`config.mk`:
```
export PLATFORM = asap7
export DESIGN_NAME = ext_pipe_flat
export DESIGN_NICKNAME = d
export VERILOG_FILES = /design/src/rtl/ext_pipe_if.sv /design/src/rtl/ext_pipe.sv /design/src/flat_wrapper.sv
export SDC_FILE = /design/constraint.sdc
export NUM_CORES = 1
export LEC_CHECK = 0
export ABC_AREA = 1
export BUFFER_PORTS_ARGS = -buffer_cell BUFx2_ASAP7_75t_R
export CORE_MARGIN = 1
export CORE_UTILIZATION = 40
export CORNER = TC
export DETAILED_ROUTE_END_ITERATION = 8
export PLACE_DENSITY = 0.66
export SLEW_MARGIN = 10
export SYNTH_ARGS = -nofsm -noshare
export SYNTH_HDL_FRONTEND = slang
export SYNTH_SLANG_ARGS = --single-unit
```
`constraint.sdc`:
```
# times in ps, capacitances in fF
create_clock -name clk -period 301 [get_ports clk]
set_input_delay 15.05 -clock clk [delete_from_list [all_inputs] [get_ports clk]]
set_output_delay 15.05 -clock clk [all_outputs]
set_load 1 [all_outputs]
```
`src/rtl/ext_pipe_if.sv`:
```
// Request/result handshake bundle for ext_pipe: decode-side request, ALU-side result,
// and the sticky illegal-mode flag with its clear.
interface ext_pipe_if #(
    parameter int unsigned IMM_W  = 16,
    parameter int unsigned DATA_W = 32,
    parameter int unsigned TAG_W  = 4
);
    logic              in_valid;
    logic              in_ready;
    logic [IMM_W-1:0]  in_imm;
    logic [2:0]        in_mode;
    logic [TAG_W-1:0]  in_tag;
    logic              out_valid;
    logic              out_ready;
    logic [DATA_W-1:0] out_data;
    logic [TAG_W-1:0]  out_tag;
    logic              err;
    logic              err_clr;

    modport master (
        output in_valid, in_imm, in_mode, in_tag, out_ready, err_clr,
        input  in_ready, out_valid, out_data, out_tag, err
    );

    modport slave (
        input  in_valid, in_imm, in_mode, in_tag, out_ready, err_clr,
        output in_ready, out_valid, out_data, out_tag, err
    );
endinterface

```
`src/rtl/ext_pipe.sv`:
```
// Pipelined immediate-extension unit with one-cycle latency and tag pass-through.
// Define EXT_PIPE_SKID_EN for a 2-entry buffer with a registered in_ready.
module ext_pipe #(
    parameter int unsigned IMM_W  = 16,
    parameter int unsigned DATA_W = 32,
    parameter int unsigned TAG_W  = 4
) (
    input logic       clk,
    input logic       rst_n,
    ext_pipe_if.slave bus
);
    localparam int unsigned PadW = DATA_W - IMM_W;

    localparam logic [2:0] ModeSext    = 3'd0;
    localparam logic [2:0] ModeZext    = 3'd1;
    localparam logic [2:0] ModeUpper   = 3'd2;
    localparam logic [2:0] ModeSextSl2 = 3'd3;
    localparam logic [2:0] ModeOnes    = 3'd4;

    logic [DATA_W-1:0] sext_val;
    logic [DATA_W-1:0] ext_data;
    logic              illegal;
    logic              accept;
    logic              err_q;

    always_comb begin
        sext_val = {{PadW{bus.in_imm[IMM_W-1]}}, bus.in_imm};
        ext_data = '0;
        illegal  = 1'b0;
        case (bus.in_mode)
            ModeSext:    ext_data = sext_val;
            ModeZext:    ext_data = {{PadW{1'b0}}, bus.in_imm};
            ModeUpper:   ext_data = {bus.in_imm, {PadW{1'b0}}};
            ModeSextSl2: ext_data = sext_val << 2;
            ModeOnes:    ext_data = {{PadW{1'b1}}, bus.in_imm};
            default:     illegal  = 1'b1;
        endcase
    end

    // Set on an illegal acceptance beats a simultaneous clear.
    always_ff @(posedge clk or negedge rst_n) begin
        if (!rst_n) begin
            err_q <= 1'b0;
        end else if (accept && illegal) begin
            err_q <= 1'b1;
        end else if (bus.err_clr) begin
            err_q <= 1'b0;
        end
    end

    assign bus.err = err_q;

`ifdef EXT_PIPE_SKID_EN
    logic [1:0]        cnt_q, cnt_d;
    logic              in_ready_q;
    logic [DATA_W-1:0] data0_q, data0_d, data1_q, data1_d;
    logic [TAG_W-1:0]  tag0_q, tag0_d, tag1_q, tag1_d;
    logic              pop;

    assign accept = bus.in_valid && in_ready_q;
    assign pop    = (cnt_q != 2'd0) && bus.out_ready;

    // Slot 0 is always the head; slot 1 only fills behind a stalled head.
    always_comb begin
        cnt_d   = cnt_q;
        data0_d = data0_q;
        data1_d = data1_q;
        tag0_d  = tag0_q;
        tag1_d  = tag1_q;
        case ({accept, pop})
            2'b10: begin
                if (cnt_q == 2'd0) begin
                    data0_d = ext_data;
                    tag0_d  = bus.in_tag;
                end else begin
                    data1_d = ext_data;
                    tag1_d  = bus.in_tag;
                end
                cnt_d = cnt_q + 2'd1;
            end
            2'b01: begin
                data0_d = data1_q;
                tag0_d  = tag1_q;
                cnt_d   = cnt_q - 2'd1;
            end
            2'b11: begin
                // Only reachable with exactly one entry held.
                data0_d = ext_data;
                tag0_d  = bus.in_tag;
            end
            default: ;
        endcase
    end

    always_ff @(posedge clk or negedge rst_n) begin
        if (!rst_n) begin
            cnt_q      <= 2'd0;
            in_ready_q <= 1'b1;
            data0_q    <= '0;
            data1_q    <= '0;
            tag0_q     <= '0;
            tag1_q     <= '0;
        end else begin
            cnt_q      <= cnt_d;
            in_ready_q <= (cnt_d != 2'd2);
            data0_q    <= data0_d;
            data1_q    <= data1_d;
            tag0_q     <= tag0_d;
            tag1_q     <= tag1_d;
        end
    end

    assign bus.in_ready  = in_ready_q;
    assign bus.out_valid = (cnt_q != 2'd0);
    assign bus.out_data  = data0_q;
    assign bus.out_tag   = tag0_q;
`else
    logic              valid_q;
    logic [DATA_W-1:0] data_q;
    logic [TAG_W-1:0]  tag_q;
    logic              in_ready;

    assign in_ready = !valid_q || bus.out_ready;
    assign accept   = bus.in_valid && in_ready;

    always_ff @(posedge clk or negedge rst_n) begin
        if (!rst_n) begin
            valid_q <= 1'b0;
            data_q  <= '0;
            tag_q   <= '0;
        end else if (accept) begin
            valid_q <= 1'b1;
            data_q  <= ext_data;
            tag_q   <= bus.in_tag;
        end else if (bus.out_ready) begin
            valid_q <= 1'b0;
        end
    end

    assign bus.in_ready  = in_ready;
    assign bus.out_valid = valid_q;
    assign bus.out_data  = data_q;
    assign bus.out_tag   = tag_q;
`endif
endmodule

```
`src/flat_wrapper.sv`:
```
// flat-port wrapper written by rule: the top's interface ports become plain ports
module ext_pipe_flat 
#(
    parameter int unsigned IMM_W  = 16,
    parameter int unsigned DATA_W = 32,
    parameter int unsigned TAG_W  = 4
)
  (clk, rst_n, bus_in_valid, bus_in_imm, bus_in_mode, bus_in_tag, bus_out_ready, bus_err_clr, bus_in_ready, bus_out_valid, bus_out_data, bus_out_tag, bus_err);
  ext_pipe_if #(.IMM_W(IMM_W), .DATA_W(DATA_W), .TAG_W(TAG_W)) bus_i ();
  input logic clk;
  input logic rst_n;
  input wire logic [$bits(bus_i.in_valid)-1:0] bus_in_valid;
  input wire logic [$bits(bus_i.in_imm)-1:0] bus_in_imm;
  input wire logic [$bits(bus_i.in_mode)-1:0] bus_in_mode;
  input wire logic [$bits(bus_i.in_tag)-1:0] bus_in_tag;
  input wire logic [$bits(bus_i.out_ready)-1:0] bus_out_ready;
  input wire logic [$bits(bus_i.err_clr)-1:0] bus_err_clr;
  output wire logic [$bits(bus_i.in_ready)-1:0] bus_in_ready;
  output wire logic [$bits(bus_i.out_valid)-1:0] bus_out_valid;
  output wire logic [$bits(bus_i.out_data)-1:0] bus_out_data;
  output wire logic [$bits(bus_i.out_tag)-1:0] bus_out_tag;
  output wire logic [$bits(bus_i.err)-1:0] bus_err;
  assign bus_i.in_valid = bus_in_valid;
  assign bus_i.in_imm = bus_in_imm;
  assign bus_i.in_mode = bus_in_mode;
  assign bus_i.in_tag = bus_in_tag;
  assign bus_i.out_ready = bus_out_ready;
  assign bus_i.err_clr = bus_err_clr;
  assign bus_in_ready = bus_i.in_ready;
  assign bus_out_valid = bus_i.out_valid;
  assign bus_out_data = bus_i.out_data;
  assign bus_out_tag = bus_i.out_tag;
  assign bus_err = bus_i.err;
  ext_pipe #(.IMM_W(IMM_W), .DATA_W(DATA_W), .TAG_W(TAG_W)) u_core (.clk(clk), .rst_n(rst_n), .bus(bus_i));
endmodule
```
# After elaboration in Yosys (flattened, before gate mapping)
# Index checks and enable logic that the tools add are counted.
# Widths: inputs -> output; s select.
[totals]
out_inout_bits = 39
inputBits = 28
register_bits = 38
[classes]
n_eq_ne = 4
mux = 6
reduce_logical = 8
[ops]
columns = ["operator", "n"]
rows = [
  ["$pmux 32 s5", 1],
  ["$eq 3x2->1 const B", 2],
  ["$mux 1", 5],
  ["$reduce_or 5->1", 1],
  ["$reduce_bool 2->1", 2],
  ["$eq 3x1->1 const B", 1],
  ["$eq 3x3->1 const B", 1],
  ["$logic_not 3->1", 1],
  ["$logic_and 1x1->1", 2],
  ["$logic_not 1->1", 1],
  ["$logic_or 1x1->1", 1],
]

# Depth between registers and ports, before layout
# Gate-level depths: netlist of run 1.
[depth]
depth_word = 5
depth_mapped = 6
ltp_nobuf = 5

# Worst setup path after synthesis of run 1
# No wires, ideal clock.
[synth_timing]
path_kind = "register -> register"
start = "register u_core.valid_q (netlist: u_core.bus.out_valid)"
end = "register u_core.data_q[31] (netlist: u_core.bus.out_data[31])"
synth_period_minus_slack_ps = 204.4
arrival_time_ps = 178.2
n_path_buf = 2
path_stages_with_launch = 6
path_slack_ps = 96.6
path_cell_list = "DFFASRHQNx1 OAI21x1 BUFx3 BUFx3 NAND2x1 OAI21x1"
[synth_via]
elab_chain_cells = 3
[synth_rtl]
columns = ["item", "line", "source"]
rows = [
  ["start, declared", "ext_pipe.sv:118", "logic valid_q;"],
  ["start signal, assigned", "ext_pipe.sv:128", "valid_q <= 1'b0;"],
  ["start signal, assigned", "ext_pipe.sv:132", "valid_q <= 1'b1;"],
  ["start signal, assigned", "ext_pipe.sv:136", "valid_q <= 1'b0;"],
  ["$logic_not 1->1", "ext_pipe.sv:123", "assign in_ready = !valid_q || bus.out_ready;"],
  ["$logic_or 1x1->1", "ext_pipe.sv:123", ""],
  ["$logic_and 1x1->1", "ext_pipe.sv:124", "assign accept = bus.in_valid && in_ready;"],
  ["end signal, assigned", "ext_pipe.sv:133", "data_q <= ext_data;"],
  ["end, declared", "ext_pipe.sv:119", "logic [DATA_W-1:0] data_q;"],
]
# No other way between the ends.
# A chain may end at the register's enable or synchronous reset.

# Worst setup path after layout of run 1
[layout_timing]
start = "register u_core.valid_q (netlist: u_core.bus.out_valid)"
end = "register u_core.data_q[4] (netlist: u_core.bus.out_data[4])"
# Same word-level chain as after synthesis.

==> results of run 1 <==
==> sequential cells by signal (all words and copies together), names as in the netlist <==
name	cells
u_core.bus.err	1
u_core.bus.out_tag	4
u_core.bus.out_valid	1
u_core.bus.out_data	32
==> critical path, stage by stage, from the launching register on <==
cell and delay [ps]:
DFFASRHQNx1 71, OAI21x1 21, BUFx6f 50, AOI21x1 26, AOI21x1 16, BUFx2 20
==> cell families after synthesis <==
group           share of synthesized area
simple gates                       0.1893
compound gates                     0.2489
other cells                      0.001375
flops                              0.4528
buf+inv                            0.1077
==> per-stage QoR <==
step,util,area (um^2),hold WS [ps],std cells,setup slack [ps]
after floorplan,-,33.43,-6.113,271,96.60
after global placement,0.5103,39.05,27.65,390,64.46
after detailed placement,0.5103,39.05,28.17,390,61.20
after CTS,0.5764,44.10,0.07092,458,61.98
after global routing,0.5783,44.25,0.09304,460,42.94
final,0.5783,44.25,1.817,460,55.33
==> routing by layer <==
layer	share of wire	vias up	GRT usage
M1	-	998	-
M2	0.38	1347	0.1537
M3	0.51	116	0.1485
M4	0.083	30	0.03176
M5	0.033	0	0.02014
M6	0	0	0
M7	0	-	0
==> layout make-up <==
cell class | count | area share
Inverter | 49 | 0.05008
Clock inverter | 2 | 0.003295
Clock buffer | 6 | 0.01219
Tie cell | 38 | 0.03756
Tap cell | 64 | 0.04217
Sequential cell | 38 | 0.3255
Multi-Input combinational cell | 134 | 0.3150
Timing Repair Buffer | 129 | 0.2142
==> worst min-delay path by stage <==
stage | startpoint | end | slack [ps] | depth (start not counted)
3_3_place_gp | bus_err_clr | u_core.bus.err | 28 | 2
4_1_cts | bus_in_imm[1] | u_core.bus.out_data[17] | 0.07 | 5
5_1_grt | bus_out_ready | u_core.bus.out_valid | 0.09 | 4
6_report | rst_n | u_core.bus.out_data[11] | 2 | 2
2_1_floorplan | rst_n | u_core.bus.err | -6 | 0
3_5_place_dp | bus_err_clr | u_core.bus.err | 28 | 2
==> power groups by stage <==
stage                     sequential (mW)  combinational [mW]  clock [mW]
after floorplan                     0.161              0.0817           0
after global placement              0.163               0.120           0
after detailed placement            0.163               0.121           0
after CTS                           0.159               0.138      0.0835
after global routing                0.160               0.147      0.0876
final                               0.159               0.138      0.0829
==> what timing repair did <==
item                                    CTS  global route
hold endpoints to repair                 72             4
endpoints found under the setup margin    0             0
hold buffers                             60             2
==> Yosys cell counts (all sizes together) <==
cell type,instances,share of area
TIEHI,1,0.0014
INV,49,0.070
AO22,2,0.0092
AOI21,55,0.20
OAI21,3,0.011
NAND3,3,0.015
NAND2,23,0.065
AND2,31,0.085
BUF,12,0.038
OA21,1,0.0032
NOR2,8,0.024
AO21,7,0.019
OAI22,1,0.0046
DFFASRHQN,38,0.45
==> cell usage in the layout (no fill, tap or decap), types with 2 or more instances in the layout <==
cell,count
AND2x2,31
AO21x1,7
AO22x2,2
AOI21x1,55
BUFx2,133
DFFASRHQNx1,38
INVx1,46
INVx3,4
NAND2x1,22
NAND3x1,3
NOR2x1,7
OAI21x1,3
TIEHIx1,38
==> summary.md, run 1 <==
| Metric | Value |
|---|---|
| Register share of total power | `0.419` |
| Vias per cell | `5.415` |
| Final Hold Fails | `0` |
| Yosys warning count | `1` |
| Total CTS buffers | `5` |
| P&R area growth vs syn | `39.09%` |
| Slew @ Worst Pin | `167.8 ps` |
| Die span in x | `10.92 um` |
| Combinational share of power | `0.363` |
| Crit. End Element | `register` |
| Final Power | `0.3799 mW` |
| Via count | `2491` |
| Max-slew violation count | `0` |
| Starting Density | `0.4158` |
| Footprint of the multi-input gates | `13.94 um^2` |
| Clock Latency Late Sink | `54 ps` |
| Remaining antenna violation count | `0` |
| Setup violators final | `0` |
| Wire per inst | `1.459 um` |
| Drc violations | `0` |
| Fillers | `441` |
| Sw Ratio | `0.3474` |
| Cells after synthesis | `234` |
| Root Driver | `BUFx2` |
| Worst-path clk slew | `38 ps` |
| First-pass GRT wire length | `1116 um` |
| CP Launch Type | `register` |
| Avg Inst Size Synth | `0.1360 um^2` |
| Final wirelength | `671 um` |
| FF+latch area | `14.41 um^2` |
| CTS tree | `built` |
| CTS resizes | `0` |
| Core footprint | `76.52 um^2` |
| Routed wl M3 | `339 um` |
| Post-synth cell types | `20` |
| Setup TNS | `0 ps` |
| M4 wire length | `56 um` |
| Fmax | `4071 MHz` |
| Die ar. | `119.2 um^2` |
| Die H | `10.92 um` |
| All-Layer GR Usage | `0.07253` |
| Relative slew slack | `0.4756` |
| Crit path launch | `u_core.bus.out_valid` |
| # IOs | `67` |
| Pin count of the biggest net entering global routing | `70` |
| Total clock sinks | `38` |
| M2 Wirelength | `254 um` |
| Clock Path Buffers | `2` |
| Number of synthesized register bits | `38` |
| Crit path time final | `245.7 ps` |
| GPL Wtd Cong | `0.5113` |
| H-tree Lvls | `2` |
| RSZ-0062 raised after global routing | `no` |
| Detail Placement HPWL | `462.8 um` |
| Tcrit/Tclk final | `0.8162` |
| Post CTS Setup Buffer Count | `0` |
| Vias in the first global route | `2499` |
| Critical path fanouts, max | `69` |
| # rows | `32` |
| Share of cells above drive strength 1 | `0.4444` |
| Hold crit path type | `primary input to asynchronous set/reset pin` |
| Max_cap viols | `0` |
| Status | `completed` |
| Psw | `0.1320 mW` |
| Final #Nets | `423` |
| RR Startpoint | `u_core.bus.out_valid` |
| Gr ovfl total | `0` |
| End of the critical path | `u_core.bus.out_data[4]` |
| Path type of the worst setup path | `register to register` |
| Critical path arrival | `283 ps` |
| Depth of the worst register-to-register path | `5` |
| RR Endpoint | `u_core.bus.out_data[4]` |
| PortBufs | `66` |
| Post-synthesis sequential area ratio | `0.4528` |
| Internal power | `0.2479 mW` |
| Diodes inserted | `0` |
| Reg2reg setup slack | `55 ps` |
| Clk_skew | `4.981 ps` |
| Worst Path Required | `338 ps` |
| DR iter-0 viols | `30` |
| Worst IR drop on VDD | `2088 uV` |
| Post-synthesis cell area | `31.81 um^2` |
| Clock Power Share | `0.218` |
| LEAKAGE | `28.17 nW` |
| DR pass1 iterations | `3` |
| Pwr dens | `8585 mW/mm^2` |
No activity file was read; power rests on OpenSTA's default activity.
==> inputs of run 2 (changes only) <==
--- a/config.mk
+++ b/config.mk
@@ -5,13 +5,13 @@
 export SDC_FILE = /design/constraint.sdc
 export NUM_CORES = 1
 export LEC_CHECK = 0
-export ABC_AREA = 1
+export ABC_AREA = 0
 export BUFFER_PORTS_ARGS = -buffer_cell BUFx2_ASAP7_75t_R
 export CORE_MARGIN = 1
 export CORE_UTILIZATION = 40
 export CORNER = TC
 export DETAILED_ROUTE_END_ITERATION = 8
-export PLACE_DENSITY = 0.66
+export PLACE_DENSITY = 0.67
 export SLEW_MARGIN = 10
 export SYNTH_ARGS = -nofsm -noshare
 export SYNTH_HDL_FRONTEND = slang
==> constraint.sdc (replaced) <==
# times in ps, capacitances in fF
create_clock -name clk -period 240 [get_ports clk]
set_input_delay 12 -clock clk [delete_from_list [all_inputs] [get_ports clk]]
set_output_delay 12 -clock clk [all_outputs]
set_load 1 [all_outputs]
==> run 2 against run 1 <==
- the run now ends with negative hold slack unresolved
- hold slack worse by 3.4 ps
- worst setup slack worse by 45 ps
- area after synthesis shrank 11%
- critical path depth is 2 lower
- via count is 2.9% lower
- flip-flop and latch count unchanged
- power grew 25%
- clock skew shrank 0.35 ps
- critical path type is now register to primary output
==> summary.md, run 2 <==
| Metric | Value |
|---|---|
| Status | `finished, violations left` |
| Failing checks | `negative hold slack` |
| Drc violations | `0 (unchanged)` |
| Die span in x | `10.40 um (-4.8%)` |
| # rows | `30 (-6.3%)` |
| Critical path fanouts, max | `21 (-70%)` |
| Final wirelength | `684 um (+1.9%)` |
| LEAKAGE | `24.75 nW (-12%)` |
| Slew @ Worst Pin | `168.3 ps (+0.5001 ps)` |
| Crit path cell chain | `OR2x2, BUFx4f, BUFx2` |
| Post CTS Setup Buffer Count | `0 (unchanged)` |
| Hold crit path type | `primary input to asynchronous set/reset pin` |
| RSZ-0062 raised after global routing | `no` |
| Die H | `10.40 um (-4.8%)` |
| Fillers | `393 (-11%)` |
| Clock Latency Late Sink | `54 ps (about the same)` |
| Post-synth cell types | `22 (+10%)` |
| Post-synth top cells | `41 x INVx1, 38 x DFFASRHQNx1, 34 x AO21x1` |
| Cells after synthesis | `195 (-17%)` |
| Fmax | `4363 MHz` |
| Path type of the worst setup path | `register to primary output` |
| Most common cell in the netlist | `INVx1` |
| Total clock sinks | `38 (unchanged)` |
| Tcrit/Tclk final | `0.9549` |
| Clk_skew | `4.628 ps (-0.3535 ps)` |
| Adder-cell share of the synthesized area | `0 (unchanged)` |
| Post-synthesis xor/xnor area fraction | `0 (unchanged)` |
| Crit. End Element | `primary output` |
| Root Driver | `BUFx2` |
| Total CTS buffers | `5 (unchanged)` |
| Hold slack final | `-1.562 ps (-3.379 ps)` |
| Worst-path clk slew | `39 ps (about the same)` |
| Pin count of the biggest net entering global routing | `39 (-44%)` |
| Relative slew slack | `0.4740 (-0.001563)` |
| Share of cells above drive strength 1 | `0.4729 (+0.02845)` |
| Wire per inst | `1.745 um (+20%)` |
| Worst Path Required | `228 ps (-110 ps)` |
| Pwr dens | `12130 mW/mm^2 (+41%)` |
| Slowest stage cell, crit path | `DFFASRHQNx1` |
| P&R area growth vs syn | `38.61%` |
| Setup TNS | `0 ps (unchanged)` |
| Via count | `2419 (-2.9%)` |
| Max_cap viols | `0 (unchanged)` |
| Remaining antenna violation count | `0 (unchanged)` |
| PortBufs | `66 (unchanged)` |
| Clock Path Buffers | `2 (unchanged)` |
| Crit path time final | `229.2 ps` |
| Post-synth ARST share | `1.000 (unchanged)` |
| First-pass GRT wire length | `1112 um (-0.36%)` |
| Gr ovfl total | `0 (unchanged)` |
| Most common cell after layout, fill and taps aside | `BUFx2` |
| CP delay by family, top | `flip-flops` |
| All-Layer GR Usage | `0.07997 (+0.007438)` |
| Yosys warning count | `1 (unchanged)` |
| # IOs | `67 (unchanged)` |
| Diodes inserted | `0 (unchanged)` |
| Setup violators final | `0 (unchanged)` |
| Avg Inst Size Synth | `0.1447 um^2 (+6.4%)` |
| Starting Density | `0.4161 (about the same)` |
| Worst Path Buf+Inv | `2 (unchanged)` |
| Most used DFF post-synth | `DFFASRHQNx1` |
| Dominant cells by area after synthesis | `DFFASRHQNx1 51%, AO21x1 11%, OA22x2 7.8%` |
| Worst IR drop on VDD | `2359 uV (+13%)` |
| CTS tree | `built` |
| Simple-Gate Fraction of Synth Area | `0.05581 (-0.1335)` |
| Post-synthesis sequential area ratio | `0.5106 (+0.05780)` |
| Vias per cell | `6.171 (+14%)` |
| GPL Wtd Cong | `0.5314 (+3.9%)` |
| CP Launch Type | `register` |
| Vias in the first global route | `2327 (-6.9%)` |
| DR iter-0 viols | `73 (+140%)` |
| Number of synthesized register bits | `38 (unchanged)` |
| Compound-Gate Fraction of Synth Area | `0.3235 (+0.07466)` |
| Final Hold Fails | `12 (+12)` |
| Most frequent cells in the layout | `106 x BUFx2, 41 x INVx1, 38 x DFFASRHQNx1, 38 x TIEHIx1, 34 x AO21x1` |
| Area leader, netlist | `DFFASRHQNx1` |
| DR pass1 iterations | `2 (-1)` |
| Biggest cell delay along the critical path | `67 ps (-3 ps)` |
| Max-slew violation count | `0 (unchanged)` |
| Die ar. | `108.1 um^2 (-9.3%)` |
| Synth top area share | `0.5106 (+0.05780)` |
| Detail Placement HPWL | `482.7 um (+4.3%)` |
| Final #Nets | `359 (-15%)` |
| Core footprint | `67.80 um^2 (-11%)` |
| Critical path arrival | `217 ps (-66 ps)` |
| Post-synthesis cell area | `28.21 um^2 (-11%)` |
| Max reg flops | `32 (unchanged)` |
| H-tree Lvls | `2 (unchanged)` |
| Largest family of logic cells by synthesized area | `compound AO/OA/AOI/OAI gates` |
run 2: cell types whose count changed in the layout (fill, tap and decap cells not counted), sizes merged, moves of 7 or more:
cell	previous run	this run
AO21	7	34
INV	51	43
BUF	135	113
AO32	0	16
NOR2	8	1
OA21	1	15
NAND2	23	2
AOI21	55	1
OA22	0	15
AND2	31	4
run 2: cell type report:
class                           instances  area (um^2)  share of cell area
Timing Repair Buffer                  106        7.888              0.2017
Multi-Input combinational cell        100        10.70              0.2737
Inverter                               42        1.852             0.04735
Sequential cell                        38        14.41              0.3684
Clock buffer                            7       0.7727             0.01976
Clock inverter                          1      0.07290            0.001864
Tap cell                               60        1.750             0.04474
Tie cell                               38        1.662             0.04251
run 2: stage by stage:
stage	worst slack, ps	utilization	total power, mW	instance area, um^2	cells
2_1_floorplan	43.46	-	0.2957	29.83	232
3_3_place_gp	33.36	0.5262	0.3472	35.68	349
3_5_place_dp	28.78	0.5262	0.3486	35.68	349
4_1_cts	3.633	0.5763	0.4764	39.07	392
5_1_grt	0.4232	0.5768	0.4912	39.10	392
6_report	10.81	0.5768	0.4744	39.10	392
run 2: worst paths after layout:
| check | from | to | slack [ps] | cells after the start |
|---|---|---|---|---|
| min in group clk | bus_in_imm[1] | u_core.bus.out_data[1] | 6 | 4 |
| min | rst_n | u_core.bus.out_tag[0] | -2 | 2 |
| min reg2reg | u_core.bus.out_tag[2] | u_core.bus.out_tag[2] | 68 | 2 |
| max in group asynchronous | rst_n | u_core.bus.out_data[31] | 203 | 2 |
| max | u_core.bus.out_valid | bus_in_ready | 11 | 3 |
| max reg2reg | u_core.bus.out_valid | u_core.bus.out_data[25] | 21 | 5 |
run 2: cell families (layout without fill, tap and decap cells):
logic type | after synthesis | in the layout
and+or+nand+nor | 16 | 16
other | 1 | 38
AOI/OAI and AO/OA | 84 | 84
DFF | 38 | 38
buffers and inverters | 56 | 156
run 2: metal layers:
metal / wire (um) / track usage / vias to the layer above
M7: 0 / 0 / -
M3: 342 / 0.1597 / 174
M6: 0 / 0 / 0
M4: 79 / 0.02882 / 36
M5: 23 / 0.02729 / 0
M2: 238 / 0.1750 / 1307
M1: - / - / 902
run 2: report_power, final:
group	switching, mW	internal (mW)	total (mW)
Combinational	0.0742	0.0825	0.157
Sequential	0.00776	0.188	0.196
Clock	0.0639	0.0577	0.122
Total	0.146	0.329	0.474
run 2: repair_timing:
item,CTS,global route
gates resized for setup,0,1
hold buffers,35,0
hold endpoints to repair,67,0
endpoints found under the setup margin,0,1
